<file path="src/rtl/general_register_freelist.sv">
// Free list for the 64 physical general registers.
// Grants up to two release requests per cycle (lowest index first), queues the
// granted names in a 64-deep circular FIFO, and presents the two oldest names
// to rename.
// Ports:
//   iCLOCK, inRESET                 clock, async active-low reset
//   iFREE_RESTART                   rollback flush; masks grants, pops and valids
//   iENTRY_FREELIST_REQ[63:0]       per-entry release requests
//   oENTRY_FREELIST_REGIST_VALID    combinational acknowledge (one/two-hot)
//   iALLOC_0_REQ / iALLOC_1_REQ     rename consumes head / head+1
//   oFREE_0_* / oFREE_1_*           head and head+1 valid + name
//   oFREE_COUNT[6:0]                number of queued names
module general_register_freelist (
  input  logic        iCLOCK,
  input  logic        inRESET,
  input  logic        iFREE_RESTART,
  input  logic [63:0] iENTRY_FREELIST_REQ,
  output logic [63:0] oENTRY_FREELIST_REGIST_VALID,
  input  logic        iALLOC_0_REQ,
  input  logic        iALLOC_1_REQ,
  output logic        oFREE_0_VALID,
  output logic [5:0]  oFREE_0_REGNAME,
  output logic        oFREE_1_VALID,
  output logic [5:0]  oFREE_1_REGNAME,
  output logic [6:0]  oFREE_COUNT
);

  localparam int unsigned DEPTH = 64;
  localparam int unsigned AW    = 6;
  localparam int unsigned CW    = 7;

  logic [AW-1:0] mem_q [DEPTH];
  logic [AW-1:0] wptr_q, wptr_d;
  logic [AW-1:0] rptr_q, rptr_d;
  logic [CW-1:0] count_q, count_d;

  logic          g0_found, g1_found;
  logic [AW-1:0] g0_idx, g1_idx;
  logic [63:0]   req_rem;
  logic [CW-1:0] avail;
  logic          grant0, grant1;
  logic          pop0, pop1;
  logic [CW-1:0] n_push, n_pop;

  // Lowest and next-lowest requesting entries.
  always_comb begin
    g0_found = 1'b0;
    g0_idx   = '0;
    g1_found = 1'b0;
    g1_idx   = '0;
    for (int i = DEPTH - 1; i >= 0; i--) begin
      if (iENTRY_FREELIST_REQ[i]) begin
        g0_found = 1'b1;
        g0_idx   = AW'(i);
      end
    end
    req_rem = iENTRY_FREELIST_REQ;
    if (g0_found) req_rem[g0_idx] = 1'b0;
    for (int i = DEPTH - 1; i >= 0; i--) begin
      if (req_rem[i]) begin
        g1_found = 1'b1;
        g1_idx   = AW'(i);
      end
    end
  end

  // Grant against space left at the start of the cycle; same-cycle pops do
  // not create room until the next cycle.
  always_comb begin
    avail  = CW'(DEPTH) - count_q;
    grant0 = g0_found && (avail >= CW'(1)) && !iFREE_RESTART;
    grant1 = g1_found && (avail >= CW'(2)) && !iFREE_RESTART;
    oENTRY_FREELIST_REGIST_VALID = '0;
    if (grant0) oENTRY_FREELIST_REGIST_VALID[g0_idx] = 1'b1;
    if (grant1) oENTRY_FREELIST_REGIST_VALID[g1_idx] = 1'b1;
  end

  // Head outputs; a second pop is only honoured alongside the first.
  always_comb begin
    oFREE_0_VALID   = (count_q >= CW'(1)) && !iFREE_RESTART;
    oFREE_1_VALID   = (count_q >= CW'(2)) && !iFREE_RESTART;
    oFREE_0_REGNAME = mem_q[rptr_q];
    oFREE_1_REGNAME = mem_q[rptr_q + AW'(1)];
    oFREE_COUNT     = count_q;
    pop0            = iALLOC_0_REQ && oFREE_0_VALID;
    pop1            = iALLOC_0_REQ && iALLOC_1_REQ && oFREE_1_VALID;
  end

  // Pointer and count next state.
  always_comb begin
    n_push  = CW'(grant0) + CW'(grant1);
    n_pop   = CW'(pop0) + CW'(pop1);
    wptr_d  = wptr_q + AW'(n_push);
    rptr_d  = rptr_q + AW'(n_pop);
    count_d = count_q + n_push - n_pop;
    if (iFREE_RESTART) begin
      wptr_d  = '0;
      rptr_d  = '0;
      count_d = '0;
    end
  end

  always_ff @(posedge iCLOCK or negedge inRESET) begin
    if (!inRESET) begin
      wptr_q  <= '0;
      rptr_q  <= '0;
      count_q <= '0;
    end else begin
      wptr_q  <= wptr_d;
      rptr_q  <= rptr_d;
      count_q <= count_d;
    end
  end

  // Name memory; reset keeps REGNAME outputs defined while empty.
  always_ff @(posedge iCLOCK or negedge inRESET) begin
    if (!inRESET) begin
      for (int i = 0; i < DEPTH; i++) mem_q[i] <= '0;
    end else begin
      if (grant0) mem_q[wptr_q]          <= g0_idx;
      if (grant1) mem_q[wptr_q + AW'(1)] <= g1_idx;
    end
  end

endmodule

</file>
<file path="config.mk">
export PLATFORM = asap7
export DESIGN_NAME = general_register_freelist
export DESIGN_NICKNAME = d
export VERILOG_FILES = /design/src/rtl/general_register_freelist.sv
export SDC_FILE = /design/constraint.sdc
export NUM_CORES = 1
export LEC_CHECK = 0
export BUFFER_PORTS_ARGS = -buffer_cell BUFx2_ASAP7_75t_R
export CAP_MARGIN = 20
export CORE_MARGIN = 1.5
export CORE_UTILIZATION = 57
export CORNER = TC
export CTS_BUF_LIST = BUFx16f_ASAP7_75t_R
export DETAILED_ROUTE_END_ITERATION = 10
export PLACE_DENSITY = 0.83
export SYNTH_ARGS = -nofsm -noshare
export SYNTH_HDL_FRONTEND = slang
export SYNTH_SLANG_ARGS = --single-unit
export TNS_END_PERCENT = 5
</file>
<file path="constraint.sdc">
# times in ps, capacitances in fF
create_clock -name iCLOCK -period 1080 [get_ports iCLOCK]
set_input_delay 216 -clock iCLOCK [delete_from_list [all_inputs] [get_ports iCLOCK]]
set_output_delay 216 -clock iCLOCK [all_outputs]
set_load 1 [all_outputs]
</file>
# == Word level (Yosys, flattened, before mapping) ==
# Index checks and enable logic that the tools add are counted.
# classes
addsub,9
magnitude_cmp,14
mux,280
n_bitwise,7
n_reduce_logical,14
# op_table
op,count
$mux W6,136
$bwmux W384,2
$mux W384,2
$mux W64,3
$mux W1,130
$bmux W6 S6,2
$demux W6 S6,2
$and A64 B64 Y64,1
$not A64 Y64,1
$or A64 B64 Y64,1
$ge A7 B7 Y1 const B,4
$not A6 Y7,4
$ge A7 B1 Y1 const B,2
$ge A7 B2 Y1 const B,2
$lt A6 B7 Y1 const B,2
$lt A7 B1 Y1 const B,2
$logic_and A1 B1 Y1,13
$add A6 B1 Y6 const B,2
$add A6 B2 Y6,2
$demux W1 S6,2
$ge A6 B1 Y1 const B,2
$add A7 B2 Y7,1
$mux W7,1
$sub A7 B2 Y7,1
other kinds (3),4
# totals
ff_bits,403
inputBits,69
output_inout_bits,85
elab_cells,391

# == Logic depth before layout (Yosys ltp) ==
# Gate-level depths: netlist of the first run.
# logic_depth
depth_word,141
ltp_mapped,33

# == Least setup slack after synthesis of the first run ==
# No wires, ideal clock.
# synth_timing
path_kind,input to output
from,in iENTRY_FREELIST_REQ[63]
to,out oENTRY_FREELIST_REGIST_VALID[9]
arrival_time_ps,900.1
path_slack_ps,-36.1
stages,29
n_path_buf,4
cell_sequence,OR2x2 -> AO21x1 -> AO21x1 -> AO21x1 -> AO21x1 -> AO21x1 -> AO21x1 -> AO21x1 -> AO21x1 -> AOI221x1 -> OA21x2 -> AOI211x1 -> OR3x1 -> BUFx3 -> OAI21x1 -> OA211x2 -> OAI21x1 -> AO21x1 -> AO21x1 -> AO221x1 -> AO21x1 -> AND4x1 -> OR3x1 -> AO221x1 -> BUFx3 -> AO21x1 -> BUFx2 -> BUFx3 -> AO32x1
# synth_between
elab_chain_len,141
word_cells_on_any_way,276
cone_classes,order compare (4); mux (263); bitwise (3); reduce/logical (6)
# synth_rtl
item,line,rtl
from (decl),17,"input logic [63:0] iENTRY_FREELIST_REQ,"
$mux W6 (64 in a row),52,if (iENTRY_FREELIST_REQ[i]) begin
$lt A6 B7 Y1 (not written as such) / $ge A6 B1 Y1 (equally long branches),"58, 74",
$logic_and A1 B1 Y1 (not written as such),"58, 74",
$mux W1 (not written as such),"58, 74",
$demux W1 S6,"58, 74",
$not A64 Y64 (no line),--,
$and A64 B64 Y64 (no line),--,
$mux W64,58,if (g0_found) req_rem[g0_idx] = 1'b0;
$mux W6 (64 in a row),60,if (req_rem[i]) begin
$lt A6 B7 Y1 (not written as such) / $ge A6 B1 Y1 (equally long branches),75,if (grant1) oENTRY_FREELIST_REGIST_VALID[g1_idx] = 1'b1;
$logic_and A1 B1 Y1 (not written as such),75,
$mux W1 (not written as such),75,
$demux W1 S6,75,
$or A64 B64 Y64 (no line),--,
$mux W64 *,75,
to (decl),18,"output logic [63:0] oENTRY_FREELIST_REGIST_VALID,"
# Mark *: on every way between the ends. The rest lies on a longest branch, timed or not.

# == Worst setup path after layout of the first run ==
# layout_timing
from,in iENTRY_FREELIST_REQ[63]
to,out oENTRY_FREELIST_REGIST_VALID[57]
# The elaborated chain is that of the path after synthesis.

==> results.toml, run 1 <==
[synth]
synthFlopType = "DFFASRHQNx1"
ys_ff_latch = 403
ys_seq_area_share_pct = 30.6
synth_most_common_cell = "OA211x2"
ys_warn_count = 1
syn_avg_cell_area_um2 = 0.123
syn_area_um2 = 498
yosys.area.top_type_share_pct = 30.6
netlist_instances = 4048
synth_cell_types = 39
synth_area_leaders = "DFFASRHQNx1 (31%), OA211x2 (11%), NAND2x1 (8.2%)"
yosys.area.top_type = "DFFASRHQNx1"
synth-async-reset-ratio_pct = 100
ys_top_cells_by_count = "OA211x2 (469), NAND2x1 (466), DFFASRHQNx1 (403), BUFx2 (340), AO21x1 (319)"

[critical_path]
path_class = "input port to output port"
cp.arrival_ps = 908
cp.required_ps = 864
start_kind = "input port"
critical_path.max_fanout = 7
endpoint_kind = "output port"

[power_and_ir_drop]
p_clk_share_pct = 22.4
peakVddDrop_uv = 1440
pwr-share-seq_pct = 31.2
leakage_nw = 500
swShare_pct = 38.8
p_sw_w = 0.000594
internal-power_w = 0.000938
power_frac_comb_pct = 46.4
powerDensity_nw_per_um2 = 2790

[sta]
tns_ps = -2137
worst_slack_ps = -44.3
worstMarginPinSlew_ps = 317
fmax_mhz = 889
finalMaxSlewViolations = 0
fin_crit_sh_pct = 104
clock-skew-final_ps = 10.6
relSlewSlack_pct = 1.01
setup_viol = 62
rsz0062_at_grt = "yes"
finalHoldViolCount = 0
fin_crit_ps = 1124
hold_ws_ps = 73.1

[final_layout]
stdcell_count = 4867
areaGrowthSynthToFinish_pct = 10.4
antennaDiodeCount = 0
multi_input_comb_area_um2 = 305
fin_area_um2 = 550
layout-drive-gt1-share_pct = 33.9
fillers = 4530
seq_area_um2 = 153
nets = 4648

[clocking]
cts_tree = "built"
cts_htree_levels = 1
clock-sinks = 403
clock_latency_ps = 82
cts_buffers = 25
root_buffer = "BUFx16f"
cts_max_path_buffers = 3
clkTransAtPathRegs_ps = 17

[floorplanning]
start_util_pct = 57.3
rows = 109
num_io_pins = 154
dieArea_um2 = 1060
core_um2 = 869
die_w_um = 32.6
die_h_um = 32.6

[global_routing]
grt_pass1_wl_um = 22800
grtUsageTotal_pct = 17.0
grt_pass1_vias = 38300
grt_max_degree = 168
grt.overflow.total = 0

[place]
placed_cells = 4812
postPlaceCellArea_um2 = 537
port_buffers = 153
dp_worst_setup_slack_ps = -57.8
dpl.hpwl_um = 10300
place.gp.congestion = 0.643

[detailed_routing]
drt_wl_total_um = 15900
viasPerCell = 9.33
vias = 45400
routed-wl-m4_um = 3360
drc = 0
drt-m2-wl_um = 4110
first_pass_iters = 5
post_drt_wl_per_cell_um = 3.26
first_iter_violations = 1790
wl_m3_um = 7610
ant_nets = 0

[status]
status = "complete, but fails checks"
violations = "negative setup slack"

[min_path]
hp-class = "register to register"

[flow_run]
cap_violations = 0
[per-layer routing]
metal	up-vias	track usage (%)	share of wire (%)
M7	-	0.0677	0.044
M6	2	0.0173	0.13
M5	26	4.49	4.8
M4	734	6.28	21
M3	5914	34.9	48
M2	23500	37.4	26
M1	15200	-	-
[through the flow]
stage / utilization (%) / total power (W)
6_report: 63.3 / 0.00153
2_1_floorplan: - / 0.00104
4_1_cts: 63.1 / 0.00151
3_5_place_dp: 61.7 / 0.00117
5_1_grt: 63.3 / 0.00156
3_3_place_gp: 61.7 / 0.00117
[power groups by stage]
stage | Sequential [W] | Clock [W] | Combinational [W]
4_1_cts | 0.000476 | 0.000339 | 0.000694
5_1_grt | 0.000479 | 0.000353 | 0.000728
6_report | 0.000478 | 0.000344 | 0.000711
3_5_place_dp | 0.000485 | 0 | 0.000690
3_3_place_gp | 0.000484 | 0 | 0.000684
2_1_floorplan | 0.000470 | 0 | 0.000572
[logic make-up after synthesis]
family	count (synthesis)	synth area share (%)
buffers and inverters	678	8.17
AO/OA/AOI/OAI	1507	34.7
adder cells (fa/ha/maj)	3	0.123
AND/OR/NAND/NOR	1433	25.6
other	1	0.00877
flip-flops	403	30.6
XOR/XNOR	23	0.740
[what timing repair did]
| item | in CTS | in global routing |
|---|---|---|
| endpoints found under the setup margin | 63 | 63 |
| setup buffers | 5 | 2 |
| resized for setup | 40 | 8 |
| hold buffers | 0 | 0 |
| pin swaps | 51 | 33 |
[state kept, by name, indices dropped and copies added (netlist names)]
| signal | flops |
|---|---|
| oFREE_COUNT | 7 |
| mem_q | 384 |
| wptr_q | 6 |
| rptr_q | 6 |
[final cells by class]
| cell class | instances | area share, % |
|---|---|---|
| repair buffers | 466 | 7.70 |
| clock buffers | 25 | 1.46 |
| well taps | 273 | 1.45 |
| flip-flops and latches | 403 | 27.8 |
| inverters | 311 | 2.49 |
| multi-input cells | 2966 | 55.5 |
| tie cells | 403 | 3.20 |
| clock inverters | 20 | 0.437 |
[worst max-delay path: stages]
cell,delay [ps]
BUFx12f,13
OR2x6,25
AO21x1,21
AO21x1,21
AO21x1,21
AO21x1,21
AO21x1,22
AO21x1,21
AO21x1,20
AO21x1,22
AOI221x1,16
OA21x2,34
AO221x1,38
AND3x1,33
AO21x1,24
OA211x2,29
OAI21x1,10
AO21x1,21
AO21x1,20
AO221x1,29
AO21x1,23
AND4x1,17
OR3x1,28
AO221x2,50
BUFx3,28
AO21x2,29
AO32x1,33
BUFx3,20
[worst paths after layout]
path,start,endpoint,slack (ps),cells after the start
max,iENTRY_FREELIST_REQ[63],oENTRY_FREELIST_REGIST_VALID[57],-44,28
min,mem_q[77],mem_q[77],73,2
max reg2reg,oFREE_COUNT[2],mem_q[345],485,10
min reg2reg,mem_q[77],mem_q[77],73,2
max in group asynchronous,inRESET,mem_q[121],685,3
min in group asynchronous,inRESET,mem_q[28],145,1
[cells in the final DEF (no fill, tap or decap), types with 6 or more instances in the layout]
cell type    count
AO32x1          64
BUFx6f          31
AOI211x1        22
NAND2x1        466
BUFx16f         27
AO21x2           6
NOR3x1           7
OA222x2         20
AO22x1          13
AO221x1        144
AND3x1         239
OA211x2        469
DFFASRHQNx1    403
OA22x2          19
OR3x1          216
TIEHIx1        403
BUFx3          295
AND2x2         215
AND4x1          13
XNOR2x2         23
OR5x1            7
NOR2x1          91
OR2x2          138
OAI22x1          7
OR4x1           18
AO21x1         314
OAI21x1         58
INVx4            6
BUFx2          130
INVx1          308
AOI21x1        229
OA21x2         127
INVx2            9
(Power assumes the default switching activity.)
==> inputs of run 2 (changes only) <==
PLACE_DENSITY = default   (was 0.83)
PLACE_DENSITY_LB_ADDON = 0.3   (was default)
==> results.toml, run 2 (synthesis gave the netlist of run 1 again) <==
[floorplanning]
dieArea_um2 = 1060
rows = 109
start_util_pct = 57.3
die_h_um = 32.6
num_io_pins = 154
core_um2 = 869
die_w_um = 32.6

[detailed_routing]
routed-wl-m4_um = 3330
highest_layer = "M7"
vias = 45900
drt_wl_total_um = 16400
viasPerCell = 9.40
first_iter_violations = 1753
post_drt_wl_per_cell_um = 3.35
first_pass_iters = 7
drc = 0
drt-m2-wl_um = 4410
ant_nets = 0
wl_m3_um = 7830

[final_layout]
areaGrowthSynthToFinish_pct = 10.7
layout-drive-gt1-share_pct = 34.2
final_cell_mix = "OA211x2 (469), NAND2x1 (466), DFFASRHQNx1 (403), TIEHIx1 (403)"
nets = 4663
final_util_pct = 63.5
layout_commonest_cell = "OA211x2"
regMostFlops = "mem_q"
largest_reg_flops = 384
antennaDiodeCount = 0
stdcell_count = 4882
fin_area_um2 = 552
fillers = 4856

[min_path]
min_path_cells = 2
hp-class = "register to register"
min_to = "mem_q[267]"
worstHoldStart = "mem_q[267]"

[power_and_ir_drop]
leakage_nw = 506
peakVddDrop_uv = 1530
powerDensity_nw_per_um2 = 2780

[critical_path]
critical_path.max_fanout = 8
rrSetupSlack_ps = 475
rr_startpoint = "oFREE_COUNT[2]"
cp.arrival_ps = 914
r2r_cells = 10
endpoint_kind = "output port"
r2r-end = "mem_q[343]"
path_class = "input port to output port"
start_kind = "input port"
cp.required_ps = 864

[sta]
finalHoldViolCount = 0
clock-skew-final_ps = 10.9
fmax_mhz = 885
rsz0062_at_grt = "yes"
fin_crit_sh_pct = 105
worst_slack_ps = -50.2
finalMaxSlewViolations = 20
fin_crit_ps = 1130
setup_viol = 63
worstMarginPinSlew_ps = 333
relSlewSlack_pct = -4.13

[global_routing]
grt.overflow.total = 0
grt_pass1_vias = 38200
grt_max_degree = 157
grtUsageTotal_pct = 17.5
grt_pass1_wl_um = 23200

[flow_run]
cap_violations = 0

[clocking]
clock-sinks = 403
cts_max_path_buffers = 3
clock_latency_ps = 84
root_buffer = "BUFx16f"
cts_tree = "built"
clkTransAtPathRegs_ps = 19
cts.hold.buffers_added = 0
cts_htree_levels = 1
cts_buffers = 24

[place]
postPlaceCellArea_um2 = 538
place.gp.congestion = 0.649
placed_cells = 4824
dpl.hpwl_um = 10700
port_buffers = 153
dp_worst_setup_slack_ps = -78.3

[status]
violations = "max-slew violations, negative setup slack"
status = "complete, but fails checks"
## run 2: changes by cell type in the layout (fill, tap and decap cells not counted), sizes merged
| cell | change |
|---|---|
| CKINVDC | -3 |
| BUF | +16 |
| INV | +2 |
## run 2: worst max path at each step
stage,start,to,slack (ps)
global route,iENTRY_FREELIST_REQ[63],oENTRY_FREELIST_REGIST_VALID[56],-66
CTS,iENTRY_FREELIST_REQ[63],oENTRY_FREELIST_REGIST_VALID[8],-44
finish,iENTRY_FREELIST_REQ[63],oENTRY_FREELIST_REGIST_VALID[21],-50
global placement,iENTRY_FREELIST_REQ[62],oENTRY_FREELIST_REGIST_VALID[55],-75
detailed placement,iENTRY_FREELIST_REQ[63],oENTRY_FREELIST_REGIST_VALID[7],-78
floorplan,iENTRY_FREELIST_REQ[62],oENTRY_FREELIST_REGIST_VALID[9],-26
## run 2: repair_timing
action | 4_1_cts | 5_1_grt
endpoints found under the setup margin | 63 | 63
gates cloned | 1 | 0
setup buffers | 10 | 0
gates resized for setup | 62 | 5
pin swaps | 55 | 10
hold endpoints to repair | 0 | 0
## run 2: power by group
group | switching, W | total (W) | internal [W]
clock | 0.000171 | 0.000337 | 0.000166
combinational | 0.000372 | 0.000720 | 0.000347
sequential | 0.0000474 | 0.000476 | 0.000429
## run 2: critical path, stage by stage
cell and delay [ps]:
BUFx12f 13, OR2x6 25, AO21x1 21, AO21x1 22, AO21x1 22, AO21x1 22
AO21x1 23, AO21x1 21, AO21x1 21, AO21x1 21, AOI221x1 17, OA21x2 30
AOI211x1 24, OR3x1 59, OAI21x1 23, OA211x2 32, OAI21x1 9, AO21x1 22
AO21x1 21, AO221x1 28, AO21x1 23, AND4x1 17, OR3x1 27, AO221x1 41
BUFx6f 27, AND3x2 26, AO32x1 34, BUFx2 21
## run 2: per-layer routing
metal / global-route usage (%) / up-vias
M1: - / 15300
M2: 38.6 / 24200
M3: 35.9 / 5708
M4: 6.54 / 723
M5: 4.22 / 30
M6: 0.167 / 2
M7: 0.141 / -
## run 2: final cells by class
class | count | area, um^2 | share of cell area (%)
clock buffer | 25 | 8.02 | 1.45
clock inverter | 19 | 1.59 | 0.288
inverter | 311 | 13.7 | 2.49
multi-input combinational | 2966 | 306 | 55.4
sequential | 403 | 153 | 27.7
tap | 273 | 7.96 | 1.44
tie | 403 | 17.6 | 3.19
timing repair buffer | 482 | 44.8 | 8.12
## run 2: stage by stage
stage / hold WS (ps) / setup TNS, ps / power [W]
global route: 74.4 / -3657 / 0.00156
floorplan: 70.1 / -361 / 0.00104
global placement: 71.9 / -3313 / 0.00117
detailed placement: 72.8 / -3425 / 0.00118
finish: 72.5 / -2642 / 0.00153
CTS: 72.5 / -2307 / 0.00151
==> inputs of run 3 (changes only) <==
CORE_ASPECT_RATIO = 0.6   (was default)
RECOVER_POWER = 100   (was default)
==> results.toml, run 3 (synthesis gave the netlist of run 1 again) <==
[sta]
fmax_mhz = 863
hold_ws_ps = 72.9
worst_slack_ps = -78.5
finalHoldViolCount = 0
clock-skew-final_ps = 9.70
relSlewSlack_pct = -72.3
rsz0062_at_grt = "yes"
fin_crit_sh_pct = 107
finalMaxSlewViolations = 382
worstMarginPinSlew_ps = 551
fin_crit_ps = 1158
setup_viol = 163

[critical_path]
worst-path-buf-inv = 7
cp.arrival_ps = 942
rrSetupSlack_ps = 455
start_kind = "input port"
slowest_stage = "NOR2x1"
critical_path.max_fanout = 35
endpoint_kind = "output port"
cp-startpoint = "iENTRY_FREELIST_REQ[59]"
rr_startpoint = "oFREE_COUNT[2]"
path_common_cell = "AO21x1"
cp.required_ps = 864
path_class = "input port to output port"
cpLargestDelayFamily = "compound AO/OA/AOI/OAI gates"
cpPeakStageDelay_ps = 56

[clocking]
cts.hold.buffers_added = 0
clkTransAtPathRegs_ps = 17
cts_max_path_buffers = 3
cts_tree = "built"
clock_latency_ps = 81
cts_buffers = 22
root_buffer = "BUFx16f"
clock-sinks = 403
cts_htree_levels = 1

[place]
postPlaceCellArea_um2 = 541
dpl.hpwl_um = 11700
port_buffers = 153
place.gp.congestion = 0.670

[power_and_ir_drop]
pwr-share-seq_pct = 31.3
powerDensity_nw_per_um2 = 2770
internal-power_w = 0.000926
finalPower_w = 0.00152
p_clk_share_pct = 21.4
peakVddDrop_uv = 2140
p_sw_w = 0.000595
power_frac_comb_pct = 47.3
leakage_nw = 504
swShare_pct = 39.1

[detailed_routing]
first_pass_iters = 6
drt_wl_total_um = 17300
ant_nets = 0
drc = 0
post_drt_wl_per_cell_um = 3.56
first_iter_violations = 2046
viasPerCell = 9.70
vias = 47100

[floorplanning]
num_io_pins = 154
dieArea_um2 = 1070
die_w_um = 41.2
rows = 84
core_um2 = 865
die_h_um = 25.9
start_util_pct = 57.7

[global_routing]
grt_max_degree = 115
grtUsageTotal_pct = 18.5
grt_pass1_vias = 38400
grt_pass1_wl_um = 24200
grt.overflow.total = 0

[final_layout]
largest_reg_flops = 384
areaGrowthSynthToFinish_pct = 10.3
antennaDiodeCount = 0
final_util_pct = 63.6
layout_commonest_cell = "OA211x2"
regMostFlops = "mem_q"
seq_area_um2 = 153
multi_input_comb_area_um2 = 305
nets = 4703
fin_area_um2 = 550
final_cell_mix = "OA211x2 (469), NAND2x1 (467), DFFASRHQNx1 (403), TIEHIx1 (403)"
fillers = 4669
layout-drive-gt1-share_pct = 34.6

[status]
violations = "max-capacitance violations, max-slew violations, negative setup slack"
status = "complete, but fails checks"

[min_path]
hp-class = "register to register"
worstHoldStart = "mem_q[269]"

[flow_run]
cap_violations = 2
[run 3: changes by cell type in the layout (fill, tap and decap cells not counted), sizes merged]
cell / delta
INV: -1
BUF: +40
CKINVDC: -1
[run 3: routing by layer]
metal / track usage (%) / vias up / wire length, um
M2: 43.0 / 24500 / 4890
M4: 13.7 / 719 / 4670
M5: 2.77 / 94 / 509
M1: - / 15300 / -
M6: 0.235 / 0 / 105
M3: 32.1 / 6484 / 7130
M7: 0 / - / 0
[run 3: area by class of cell]
type | count | share of cell area (%)
clock buffer | 23 | 1.34
clock inverter | 17 | 0.241
inverter | 311 | 2.50
multi-input combinational | 2966 | 55.5
sequential | 403 | 27.8
tap | 211 | 1.12
tie | 403 | 3.21
timing repair buffer | 524 | 8.28
[run 3: what timing repair did]
action,CTS,global route
endpoints found under the setup margin,63,63
resized for setup,25,15
setup buffers,2,1
pin swaps,35,43
[run 3: final timing paths]
check                                                  endpoint  cells past startpoint
worst max-delay path            oENTRY_FREELIST_REGIST_VALID[8]                     26
worst min-delay path                                 mem_q[269]                      2
worst max register to register                       mem_q[363]                     13
worst min register to register                       mem_q[269]                      2
max in group asynchronous                             mem_q[96]                      2
min in group asynchronous                             mem_q[28]                      1
[run 3: power groups by stage]
stage                     clock [W]  combinational [W]  sequential (W)
after floorplan                   0           0.000572        0.000470
after global placement            0           0.000694        0.000483
after detailed placement          0           0.000700        0.000482
after CTS                  0.000321           0.000702        0.000474
after global routing       0.000334           0.000736        0.000477
final                      0.000325           0.000720        0.000476
[run 3: metrics by stage]
step,setup WS (ps),std cells,TNS (ps)
2_1_floorplan,-25.6,4450,-361
3_3_place_gp,-66.8,4813,-3799
3_5_place_dp,-69.1,4815,-4080
4_1_cts,-62.2,4857,-3443
5_1_grt,-85.7,4858,-5593
6_report,-78.5,4858,-5680
[run 3: worst min-delay path, cell delays in order, from the launching register on]
cell and delay, ps:
DFFASRHQNx1 57, INVx1 9, AO21x1 21
